<file path="src/rtl/memory_playback.sv">
// memory_playback: paced reader for the 64K x 16 sample store, one read per sample period, valid/ready output.
// Optional looping playback is compiled in by defining PLAYBACK_LOOP_EN.
module memory_playback #(
   parameter int unsigned TICK_DIV = 480
) (
   input  logic        clk,
   input  logic        reset_n,
   input  logic        start,
   input  logic        stop,
   input  logic [15:0] end_addr,
   input  logic        loop,
   output logic [15:0] mem_address,
   output logic        mem_rd,
   input  logic [15:0] mem_dataout,
   output logic [15:0] sample,
   output logic        sample_valid,
   input  logic        sample_ready,
   output logic        busy,
   output logic        done,
   output logic        overrun
);

   typedef enum logic [1:0] {ST_IDLE, ST_WAIT, ST_FETCH, ST_CAPTURE} state_t;

   localparam logic [15:0] TICK_LAST = 16'(TICK_DIV - 1);

   state_t      state_q, state_d;
   logic [15:0] addr_q, addr_d;
   logic [15:0] div_q, div_d;
   logic [15:0] end_q, end_d;
   logic [15:0] sample_q, sample_d;
   logic        valid_q, valid_d;
   logic        done_q, done_d;
   logic        overrun_q, overrun_d;
   logic        loop_active;

`ifdef PLAYBACK_LOOP_EN
   assign loop_active = loop;
`else
   logic unused_loop;
   assign unused_loop = loop;
   assign loop_active = 1'b0;
`endif

   always_comb begin
      // NOTE: every next-state signal gets its default first so no path leaves a latch behind.
      state_d   = state_q;
      addr_d    = addr_q;
      div_d     = div_q;
      end_d     = end_q;
      sample_d  = sample_q;
      valid_d   = valid_q && !sample_ready;
      done_d    = 1'b0;
      overrun_d = 1'b0;

      // The divider free-runs while playing so the sample period stays exactly TICK_DIV cycles.
      if (state_q != ST_IDLE) begin
         div_d = (div_q == TICK_LAST) ? 16'd0 : div_q + 16'd1;
      end

      case (state_q)
         ST_WAIT: begin
            if (div_q == TICK_LAST) state_d = ST_FETCH;
         end
         ST_FETCH: begin
            state_d = ST_CAPTURE;
         end
         ST_CAPTURE: begin
            sample_d  = mem_dataout;
            valid_d   = 1'b1;
            overrun_d = valid_q && !sample_ready;
            if (addr_q != end_q) begin
               addr_d  = addr_q + 16'd1;
               state_d = ST_WAIT;
            end else if (loop_active) begin
               addr_d  = 16'd0;
               state_d = ST_WAIT;
            end else begin
               state_d = ST_IDLE;
               done_d  = 1'b1;
            end
         end
         default: ;
      endcase

      // Stop has priority over start; both abandon any capture in flight.
      if (stop) begin
         state_d   = ST_IDLE;
         addr_d    = 16'd0;
         div_d     = 16'd0;
         sample_d  = sample_q;
         valid_d   = 1'b0;
         done_d    = 1'b0;
         overrun_d = 1'b0;
      end else if (start) begin
         state_d   = ST_WAIT;
         end_d     = end_addr;
         addr_d    = 16'd0;
         div_d     = 16'd0;
         sample_d  = sample_q;
         valid_d   = 1'b0;
         done_d    = 1'b0;
         overrun_d = 1'b0;
      end
   end

   always_ff @(posedge clk or negedge reset_n) begin
      if (!reset_n) begin
         state_q   <= ST_IDLE;
         addr_q    <= 16'd0;
         div_q     <= 16'd0;
         end_q     <= 16'd0;
         sample_q  <= 16'd0;
         valid_q   <= 1'b0;
         done_q    <= 1'b0;
         overrun_q <= 1'b0;
      end else begin
         // NOTE: non-blocking assignments so every register samples the pre-edge values.
         state_q   <= state_d;
         addr_q    <= addr_d;
         div_q     <= div_d;
         end_q     <= end_d;
         sample_q  <= sample_d;
         valid_q   <= valid_d;
         done_q    <= done_d;
         overrun_q <= overrun_d;
      end
   end

   assign mem_address  = addr_q;
   assign mem_rd       = (state_q == ST_FETCH) || (state_q == ST_CAPTURE);
   assign busy         = (state_q != ST_IDLE);
   assign sample       = sample_q;
   assign sample_valid = valid_q;
   assign done         = done_q;
   assign overrun      = overrun_q;

endmodule

</file>
<file path="config.mk">
export PLATFORM = asap7
export DESIGN_NAME = memory_playback
export DESIGN_NICKNAME = d
export VERILOG_FILES = /design/src/rtl/memory_playback.sv
export SDC_FILE = /design/constraint.sdc
export NUM_CORES = 1
export LEC_CHECK = 0
export ABC_CLOCK_PERIOD_IN_PS = 450
export BUFFER_PORTS_ARGS = -buffer_cell BUFx4_ASAP7_75t_R
export CAP_MARGIN = 20
export CORE_UTILIZATION = 35
export CORNER = WC
export CTS_BUF_LIST = BUFx4_ASAP7_75t_R BUFx8_ASAP7_75t_R BUFx16f_ASAP7_75t_R
export DETAILED_ROUTE_END_ITERATION = 12
export GPL_ROUTABILITY_DRIVEN = 0
export PLACE_DENSITY = 0.62
export SLEW_MARGIN = 20
export SYNTH_ARGS = -nofsm -noshare
export SYNTH_HDL_FRONTEND = slang
export SYNTH_SLANG_ARGS = --single-unit
export TNS_END_PERCENT = 50
</file>
<file path="constraint.sdc">
# times in ps, capacitances in fF
create_clock -name clk -period 450 [get_ports clk]
set_input_delay 90 -clock clk [delete_from_list [all_inputs] [get_ports clk]]
set_output_delay 90 -clock clk [all_outputs]
set_load 3 [all_outputs]
</file>
# Yosys cells after proc, flatten, opt, wreduce, memory -nomap -nowiden
# Index checks and enable logic that the tools add are counted.
# word_totals
input_bits,38
elab_cells,53
regBits,69
output_inout_bits,37
# op_classes
eq_ne,6
add_sub_neg,2
bitwise_logic,2
n_reduce_logical,12
mux,23
# ops
op,count
$mux 16,8
$add 16x1->16 const B,2
$eq 16x9->1 const B,1
$ne 16x16->1,1
$mux 1,11
$reduce_bool 3->1,3
$mux 2,3
$pmux 2 s3,1
$reduce_and 2->1,3
$reduce_bool 5->1,1
$eq 2x2->1 const B,2
$ne 4x4->1 const B,1
$reduce_and 3->1,1
$eq 2x1->1 const B,1
$not 1->1,2
$reduce_bool 2->1,1
$logic_and 1x1->1,1
$logic_not 1->1,1
$logic_or 1x1->1,1

# Longest topological paths before layout
# Gate-level depths: netlist of run 1.
# depth
depth_word,5
mapped_depth,8

# Least setup slack after synthesis of run 1
# OpenSTA, ideal clock, no wires.
# synth_path
path_type,reg2reg
startpoint,"register addr_q[0], in the netlist mem_address[0]"
endpoint,"register addr_q[15], in the netlist mem_address[15]"
period_less_slack_ps,509.9
path_slack_ps,-59.9
required_ps,416.2
arrival_time_ps,476.1
setup_time_ps,33.8
path_stages_with_launch,8
path_cell_list,DFFASRHQNx1 OR4x2 OR4x1 BUFx6f OR4x1 NOR2x1 AND5x1 AO21x2
# synth_between
elab_chain_cells,5
elab_cells_between_ends,8
cone_classes,1 x add/sub; 1 x eq/ne; 4 x mux; 2 x reduce/logical
# synth_lines
item,line,rtl
start: declaration,28,"logic [15:0] addr_q, addr_d;"
start signal: assignment,120,addr_q <= addr_d;
$add 16x1->16,73,addr_d = addr_q + 16'd1;
$mux 16,72,if (addr_q != end_q) begin
$mux 16,61,case (state_q)
$mux 16,95,end else if (start) begin
$mux 16,87,if (stop) begin
# Parallel ways exist; a longest one is shown, timed or not. The select of a mux whose other input is x is not followed.
# A chain may end at the register's enable or synchronous reset.

# Worst setup path in the final report of run 1
# layout_path
startpoint,"register addr_q[3], in the netlist mem_address[3]"
endpoint,"register addr_q[0], in the netlist mem_address[0]"
# layout_between
elab_chain_cells,3
# layout_lines
item,line
$ne 16x16->1,72
$reduce_bool 3->1 (no source line),-
$reduce_and 2->1 (no source line),-
# Every way passes these cells.

==> impl_metrics.tcl, run 1 <==
set metrics [dict create \
    clk_pin_slew_worst_paths_ps 37 \
    critPathKind "flip-flop to flip-flop" \
    fin_area_sq_um 70.8 \
    cts_tree "built" \
    seqPwrFrac_pct 40.7 \
    grt-ovfl-total 0 \
    fp.dieArea_sq_um 202 \
    tns_ps -27.3 \
    rows 44 \
    setup_slack_ps -6.83 \
    vias_per_cell 6.02 \
    use_m3_pct 13.0 \
    die_x_um 14.2 \
    num-fill-cells 774 \
    crit_buf_inv 2 \
    layout_worst_path_cycle_share_pct 102 \
    grt_max_degree 70 \
    wirelength_um 1100 \
    num_vias 3864 \
    worst_pin_slew_ps 111 \
    yosys_warnings 1 \
    intPower_mw 0.193 \
    start_util_pct 36.1 \
    core_area_sq_um 144 \
    gr-usage-all-layers_pct 6.91 \
    run_status "complete, but fails checks" \
    fin_skew_ps 6.24 \
    grt_use_m4_pct 2.23 \
    synth_top_cells_by_area "DFFASRHQNx1 50%, AO21x1 6.7%, XNOR2x2 5.5%, AND3x1 4.7%, INVx1 4.0%" \
    wire_per_inst_um 1.71 \
    pin_count 75 \
    syn_area_per_cell_sq_um 0.147 \
    min_period_ps 457 \
    drive_gt1_share_pct 39.5 \
    layoutNonFillerInstCount 642 \
    synth_top_area_share_pct 50.2 \
    fin_util_pct 49.1 \
    total_power_mw 0.295 \
    synthFlopType "DFFASRHQNx1" \
    htree_levels 3 \
    crit_chain "BUFx3, XNOR2x2, AND4x1, AND5x2, BUFx3, AOI21x1, XNOR2x2, AND2x2" \
    postSynthCellCount 354 \
    p_sw_mw 0.102 \
    clockBufferDepth 2 \
    grt_use_m2_pct 16.1 \
    portBuffers 73 \
    setup_viol 7 \
    p_leak_nw 811 \
    critPathMaxFanout 8 \
    crit_arrival_ps 526 \
    async_flop_share_pct 100 \
    p_comb_share_pct 28.8 \
    clockRootBuffer "BUFx4" \
    required_ps 519 \
    fp.dieH_um 14.2 \
    grt_pass1_wl_um 1750 \
    clock_sinks 69 \
    synth_top_cell_by_area "DFFASRHQNx1" \
    drt-pass1-iter-count 4 \
    place_area_sq_um 67.8 \
    cp-start-kind "flip-flop" \
    drtIter0Drc 90 \
    peakVddDrop_v 0.00142 \
    dp.cells 618 \
    holdBufCountCts 0 \
    max-slew-margin-rel_pct 65.4 \
    clkPwrFrac_pct 30.5 \
    grt_pass1_vias 3722 \
    hold_path.class "input port to async pin" \
    switching_share_pct 34.6 \
    max_freq_ghz 2.19 \
    synth_area_sq_um 52.1 \
    failed_checks "setup timing" \
    antenna_cells 0 \
    synth_cell_types 29 \
    slowest_delay_ps 100 \
    reg2reg_setup_slack_ps -7 \
    clock_latency_ps 93 \
    ys_seq_area_share_pct 50.2 \
    grt_setup_unrepaired "true" \
    cp_top_family "simple AND/OR/NAND/NOR gates" \
    end_kind "flip-flop" \
    cts_buffers 9 \
    drv_cap 0 \
    report.final.hold_viol_count 0 \
    grt-busiest-layer "M2" \
    cellPowerDensity_nw_per_um2 4170 \
    antenna_left 0 \
    finalNetCount 587 \
    hpwl_um 824 \
    cp_slowest_cell "DFFASRHQNx1" \
    route.detailed.drc 0 \
    syn_to_final_growth_pct 36.1 \
    ys_ff_latch 69 \
    final-max-slew-violation-count 0 \
]
per-layer routing:
layer / vias up / wire length, um
M2: 2117 / 446
M3: 203 / 509
M5: 0 / 48
M7: - / 0
M4: 46 / 94
M6: 0 / 0
M1: 1498 / -
synth_stat cells, types with 5 or more instances:
cell type and instances:
OR2x2 8, BUFx2 21, DFFASRHQNx1 69, AND2x2 10
XNOR2x2 18, NAND2x1 6, AND3x1 28, NOR2x1 24
AO21x1 40, OAI21x1 14, OR4x1 6, OA211x2 10
AND5x1 5, OR3x1 16, OA21x2 6, INVx1 48
logic make-up (layout without fill, tap and decap cells):
kind of cell	count (synthesis)	after routing	synth area share, %
compound gates	79	80	15.8
xor+xnor	21	21	6.47
other cells	1	69	0.0840
buf+inv	71	202	7.53
simple gates	113	113	19.9
flops	69	69	50.2
sequential cells by signal, summed over array words and instances (netlist names):
name,count
div_q,16
done,1
end_q,16
mem_address,16
overrun,1
sample,16
sample_valid,1
state_q,2
final timing paths:
check	startpoint	to	cells past startpoint
max	mem_address[3]	mem_address[0]	8
min	reset_n	div_q[0]	1
max reg2reg	mem_address[3]	mem_address[0]	8
min reg2reg	sample[9]	sample[9]	2
max in group asynchronous	reset_n	overrun	3
min in group clk	sample_ready	overrun	3
power groups by stage:
stage          Sequential, mW  Clock, mW  Combinational (mW)
3_3_place_gp            0.123          0              0.0823
5_1_grt                 0.121     0.0975              0.0892
4_1_cts                 0.120     0.0920              0.0843
6_report                0.120     0.0901              0.0851
3_5_place_dp            0.123          0              0.0829
2_1_floorplan           0.123          0              0.0483
stage by stage:
step	hold WS, ps	worst slack, ps
2_1_floorplan	61.8	-50.6
3_3_place_gp	102	-14.4
3_5_place_dp	102	-21.0
4_1_cts	28.3	-8.22
5_1_grt	0.0332	-17.4
6_report	3.48	-6.83
cell type report:
type | count | area [sq um] | area share (%)
Tap cell | 88 | 2.57 | 3.62
Tie cell | 69 | 3.02 | 4.26
Clock buffer | 9 | 0.919 | 1.30
Inverter | 48 | 2.10 | 2.96
Sequential cell | 69 | 26.2 | 36.9
Clock inverter | 7 | 0.612 | 0.864
Timing Repair Buffer | 138 | 13.1 | 18.5
Multi-Input combinational cell | 214 | 22.4 | 31.6
placed cells by master (no fill, tap or decap), types with 8 or more instances in the layout:
| master | synthesis | final |
|---|---|---|
| TIEHIx1 | 1 | 69 |
| XNOR2x2 | 18 | 18 |
| DFFASRHQNx1 | 69 | 69 |
| OR2x2 | 8 | 8 |
| AO21x1 | 40 | 40 |
| BUFx3 | 0 | 11 |
| INVx1 | 48 | 48 |
| OA211x2 | 10 | 10 |
| AND3x1 | 28 | 28 |
| OR3x1 | 16 | 16 |
| AND2x2 | 10 | 10 |
| BUFx2 | 21 | 48 |
| OAI21x1 | 14 | 14 |
| BUFx4 | 0 | 82 |
| NOR2x1 | 24 | 24 |
repair_timing:
item	in CTS	in global routing
gates cloned	1	0
setup endpoints to repair	10	15
endpoints found under the hold margin	0	0
setup buffers	5	0
resized for setup	5	2
pin swaps	10	5
Power figures use the tool's default switching activity.
==> run 2, diff against run 1 <==
Settings changed: BUFFER_PORTS_ARGS -buffer_cell BUFx4_ASAP7_75t_R to unset, DONT_BUFFER_PORTS set to 1, PLACE_DENSITY 0.62 to 0.57.
==> run 2 against run 1 <==
Net effect: the flow still finishes with violations (setup timing); hold slack improved by 8.6 ps; combinational power down 27%; clock skew shrank 0.16 ps; die area unchanged; critical path depth fell by 1; count of clock-buffer cells in the layout up 2; register-to-register slack lost 2 ps; sequential power about the same; critical path type unchanged; critical endpoint is now mem_address[10]; highest routed layer unchanged.
==> impl_metrics.tcl, run 2 (synthesis results as in run 1) <==
set metrics [dict create \
    intPower_mw 0.181 \
    drive_gt1_share_pct 31.6 \
    clock_sinks 69 \
    slowest_delay_ps 108 \
    wire_per_inst_um 1.83 \
    cts_tree "built" \
    clockBufferDepth 2 \
    core_area_sq_um 144 \
    fp.dieH_um 14.2 \
    die_x_um 14.2 \
    end_kind "flip-flop" \
    layout_worst_path_cycle_share_pct 102 \
    setup_viol 2 \
    required_ps 515 \
    clock_latency_ps 92 \
    cp_slowest_cell "DFFASRHQNx1" \
    worst_pin_slew_ps 138 \
    pin_count 75 \
    hold_path.class "input port to flip-flop" \
    crit_arrival_ps 524 \
    p_comb_share_pct 22.3 \
    failed_checks "setup timing" \
    grt_setup_unrepaired "true" \
    portBuffers 0 \
    grt_pass1_vias 3433 \
    num_vias 3650 \
    cp_top_family "simple AND/OR/NAND/NOR gates" \
    run_status "complete, but fails checks" \
    drv_cap 0 \
    gr-usage-all-layers_pct 6.72 \
    peakVddDrop_v 0.00159 \
    final-max-slew-violation-count 0 \
    hpwl_um 781 \
    report.final.hold_viol_count 0 \
    rows 44 \
    grt-ovfl-total 0 \
    syn_to_final_growth_pct 21.7 \
    htree_levels 3 \
    final_cell_mix "69 x DFFASRHQNx1, 69 x TIEHIx1, 65 x BUFx2, 48 x INVx1, 39 x AO21x1" \
    p_sw_mw 0.0960 \
    crit_chain "OR4x2, OR4x1, BUFx3, OR3x1, INVx1, AND4x1, OA21x2" \
    crit_buf_inv 2 \
    grt_pass1_wl_um 1660 \
    min_period_ps 459 \
    max-slew-margin-rel_pct 57.0 \
    antenna_cells 0 \
    grt_max_degree 70 \
    clk_pin_slew_worst_paths_ps 36 \
    max_freq_ghz 2.18 \
    clockRootBuffer "BUFx4" \
    seqPwrFrac_pct 43.4 \
    finalNetCount 524 \
    fin_skew_ps 6.08 \
    route.detailed.drc 0 \
    cp-start-kind "flip-flop" \
    hold-worst-slack_ps 12.1 \
    pre_cts_ws_ps -9.29 \
    tns_ps -15.4 \
    cellPowerDensity_nw_per_um2 4370 \
    switching_share_pct 34.6 \
    critPathKind "flip-flop to flip-flop" \
    critPathMaxFanout 5 \
    wirelength_um 1060 \
    antenna_left 0 \
    clkPwrFrac_pct 34.3 \
    cts_buffers 9 \
    fp.dieArea_sq_um 202 \
    drt-pass1-iter-count 4 \
    setup_slack_ps -9.31 \
    p_leak_nw 624 \
    drtIter0Drc 53 \
    vias_per_cell 6.30 \
    start_util_pct 36.1 \
]
-- run 2: what timing repair did --
item                       in CTS  in global routing
setup endpoints to repair      12                 16
setup buffers                   5                  4
hold endpoints to repair       87                  0
hold buffers                   19                  0
pin swaps                       8                 12
-- run 2: power by group through the flow --
| stage | clock (mW) | sequential (mW) | combinational (mW) |
|---|---|---|---|
| 2_1_floorplan | 0 | 0.123 | 0.0483 |
| 3_3_place_gp | 0 | 0.123 | 0.0560 |
| 3_5_place_dp | 0 | 0.123 | 0.0566 |
| 4_1_cts | 0.0969 | 0.120 | 0.0622 |
| 5_1_grt | 0.102 | 0.121 | 0.0654 |
| 6_report | 0.0951 | 0.120 | 0.0619 |
-- run 2: final timing paths --
kind / end / cells after the start / slack (ps) / start
max: mem_address[10] / 7 / -9 / mem_address[2]
max in group asynchronous: mem_address[11] / 1 / 394 / reset_n
min: sample_valid / 2 / 12 / sample_ready
min reg2reg: div_q[9] / 2 / 110 / div_q[9]
min in group asynchronous: div_q[0] / 1 / 12 / reset_n
max reg2reg: mem_address[10] / 7 / -9 / mem_address[2]
-- run 2: final cells by class --
type	instances	area [sq um]
inverter	48	2.10
clock inverter	5	0.423
timing repair buffer	76	5.96
sequential	69	26.2
tap	88	2.57
fill	734	81.0
tie	69	3.02
clock buffer	11	1.20
multi-input combinational	213	22.0
-- run 2: through the flow --
stage / instances / util, % / power, mW / area (sq um)
after floorplan: 422 / - / 0.171 / 55.2
final: 579 / 43.9 / 0.277 / 63.4
after global placement: 535 / 41.3 / 0.179 / 59.6
after CTS: 575 / 43.7 / 0.279 / 63.1
after global routing: 579 / 43.9 / 0.289 / 63.4
after detailed placement: 535 / 41.3 / 0.180 / 59.6
-- run 2: routing by layer --
metal | wire [um] | GRT usage (%) | vias to the layer above
M7 | 0 | 0 | -
M5 | 53 | 2.59 | 0
M1 | - | - | 1370
M4 | 99 | 3.17 | 46
M6 | 0 | 0 | 0
M3 | 466 | 12.1 | 174
M2 | 441 | 15.4 | 2060
-- run 2: worst reg2reg max path, stage by stage (launching register included) --
cell,delay [ps]
DFFASRHQNx1,108
OR4x2,78
OR4x1,60
BUFx3,37
OR3x1,51
INVx1,20
AND4x1,46
OA21x2,32
==> run 3, diff against run 2 <==
Settings changed: CELL_PAD_IN_SITES_DETAIL_PLACEMENT set to 0, CELL_PAD_IN_SITES_GLOBAL_PLACEMENT set to 2, CORE_UTILIZATION 35 to 38, PLACE_DENSITY 0.57 to 0.82.
==> run 3 against run 2 <==
Net effect: the run still ends with setup timing unresolved; flip-flop and latch count stayed put; wire length is 2.4% lower; cell area is 0.74% higher; combinational power is 2% higher; sequential power hardly changed; count of clock-buffer cells in the layout is 1 higher; non-clock buffer count is 1 higher; largest cell class unchanged; largest power group unchanged; highest routed layer unchanged.
==> impl_metrics.tcl, run 3 (synthesis results as in run 1) <==
set metrics [dict create \
    use_m3_pct 11.5 \
    cellPowerDensity_nw_per_um2 4470 \
    p_leak_nw 637 \
    htree_levels 3 \
    grt_max_degree 70 \
    cts_tree "built" \
    max-slew-margin-rel_pct 37.4 \
    grt_setup_unrepaired "true" \
    timing.rr.start "mem_address[3]" \
    layout_worst_path_cycle_share_pct 102 \
    grt_use_m4_pct 2.52 \
    finalNetCount 525 \
    route.detailed.drc 0 \
    gr-usage-all-layers_pct 6.77 \
    wire_per_inst_um 1.79 \
    antenna_cells 0 \
    peakVddDrop_v 0.00148 \
    pre_cts_ws_ps -7.01 \
    min_period_ps 461 \
    crit_start "mem_address[3]" \
    setup_viol 4 \
    start_util_pct 38.4 \
    antenna_left 0 \
    grt_pass1_wl_um 1630 \
    die_x_um 13.7 \
    final-max-slew-violation-count 0 \
    drt-pass1-iter-count 4 \
    required_ps 514 \
    crit_arrival_ps 525 \
    drtIter0Drc 101 \
    max_freq_ghz 2.17 \
    critPathMaxFanout 4 \
    seqCellArea_sq_um 26.2 \
    clk_pin_slew_worst_paths_ps 35 \
    fp.dieArea_sq_um 188 \
    clock_latency_ps 92 \
    final_cell_mix "69 x DFFASRHQNx1, 69 x TIEHIx1, 64 x BUFx2, 48 x INVx1, 39 x AO21x1" \
    num-fill-cells 713 \
    crit_buf_inv 2 \
    syn_to_final_growth_pct 22.6 \
    clockBufferDepth 2 \
    core_area_sq_um 135 \
    pin_count 75 \
    fin_skew_ps 5.44 \
    grt-busiest-layer "M2" \
    clock_sinks 69 \
    fp.dieH_um 13.7 \
    run_status "complete, but fails checks" \
    cp_top_family "simple AND/OR/NAND/NOR gates" \
    hold_path.class "input port to flip-flop" \
    setup_slack_ps -11.2 \
    critPathKind "flip-flop to flip-flop" \
    end_kind "flip-flop" \
    grt_use_m2_pct 17.0 \
    num_vias 3595 \
    hpwl_um 749 \
    cts_buffers 9 \
    grt_pass1_vias 3255 \
    drive_gt1_share_pct 31.7 \
    report.final.hold_viol_count 0 \
    rows 43 \
    clockRootBuffer "BUFx4" \
    hp-start "sample_ready" \
    cp_slowest_cell "DFFASRHQNx1" \
    portBuffers 0 \
    multi_input_comb_area_sq_um 22.0 \
    slowest_delay_ps 110 \
    grt-ovfl-total 0 \
    crit_chain "OR4x2, OR4x1, BUFx3, OR3x1, INVx1, AND4x1, OA21x2" \
    fin_util_pct 47.1 \
    cp-start-kind "flip-flop" \
    wirelength_um 1040 \
    vias_per_cell 6.22 \
    drv_cap 0 \
    worst_pin_slew_ps 200 \
    failed_checks "setup timing" \
]
[run 3: worst paths after layout]
check | endpoint | slack [ps] | cells after the start
max | mem_address[10] | -11 | 7
min | sample_valid | 13 | 2
max reg2reg | mem_address[10] | -11 | 7
min reg2reg | overrun | 105 | 2
max in group asynchronous | end_q[6] | 348 | 2
min in group asynchronous | mem_address[10] | 23 | 2
[run 3: metal layers]
metal | up-vias | share of wire (%) | routed length [um]
M7 | - | 0 | 0
M6 | 0 | 0 | 0
M5 | 0 | 4.0 | 41
M4 | 45 | 7.7 | 80
M3 | 180 | 43 | 446
M2 | 1998 | 45 | 466
M1 | 1372 | - | -
[run 3: stage by stage]
step	total power [mW]	hold slack, ps	setup TNS, ps	cells	instance area (sq um)
3_3_place_gp	0.180	64.2	-33.2	538	59.8
2_1_floorplan	0.171	61.8	-320	422	55.2
3_5_place_dp	0.180	64.4	-42.9	538	59.8
5_1_grt	0.296	5.52	-102	578	63.8
4_1_cts	0.288	1.50	-25.0	575	63.5
6_report	0.285	13.3	-28.7	578	63.8
[run 3: area by class of cell]
| type | count | area share, % |
|---|---|---|
| multi-input cells | 213 | 34.5 |
| tie cells | 69 | 4.73 |
| flip-flops and latches | 69 | 41.0 |
| clock inverters | 4 | 0.571 |
| clock buffers | 12 | 2.26 |
| inverters | 48 | 3.29 |
| repair buffers | 77 | 9.77 |
| well taps | 86 | 3.93 |
[run 3: power by group]
part / leakage [nW] / internal, mW / total, mW / switching, mW
Clock: 30.8 / 0.0494 / 0.102 / 0.0527
Combinational: 466 / 0.0263 / 0.0631 / 0.0363
Sequential: 140 / 0.114 / 0.120 / 0.00620
Total: 637 / 0.190 / 0.285 / 0.0953
[run 3: worst reg2reg max path: cells and delay by family (launching register included)]
kind            cells  stage delay, ps
simple gates        4             233
flops               1             110
compound gates      1              32
buf+inv             2              59
[run 3: repair_timing]
item / in CTS / in global routing
pin swaps: 10 / 8
setup buffers: 3 / 1
gates cloned: 0 / 0
hold buffers: 18 / 2
endpoints found under the hold margin: 86 / 6
setup endpoints to repair: 11 / 14
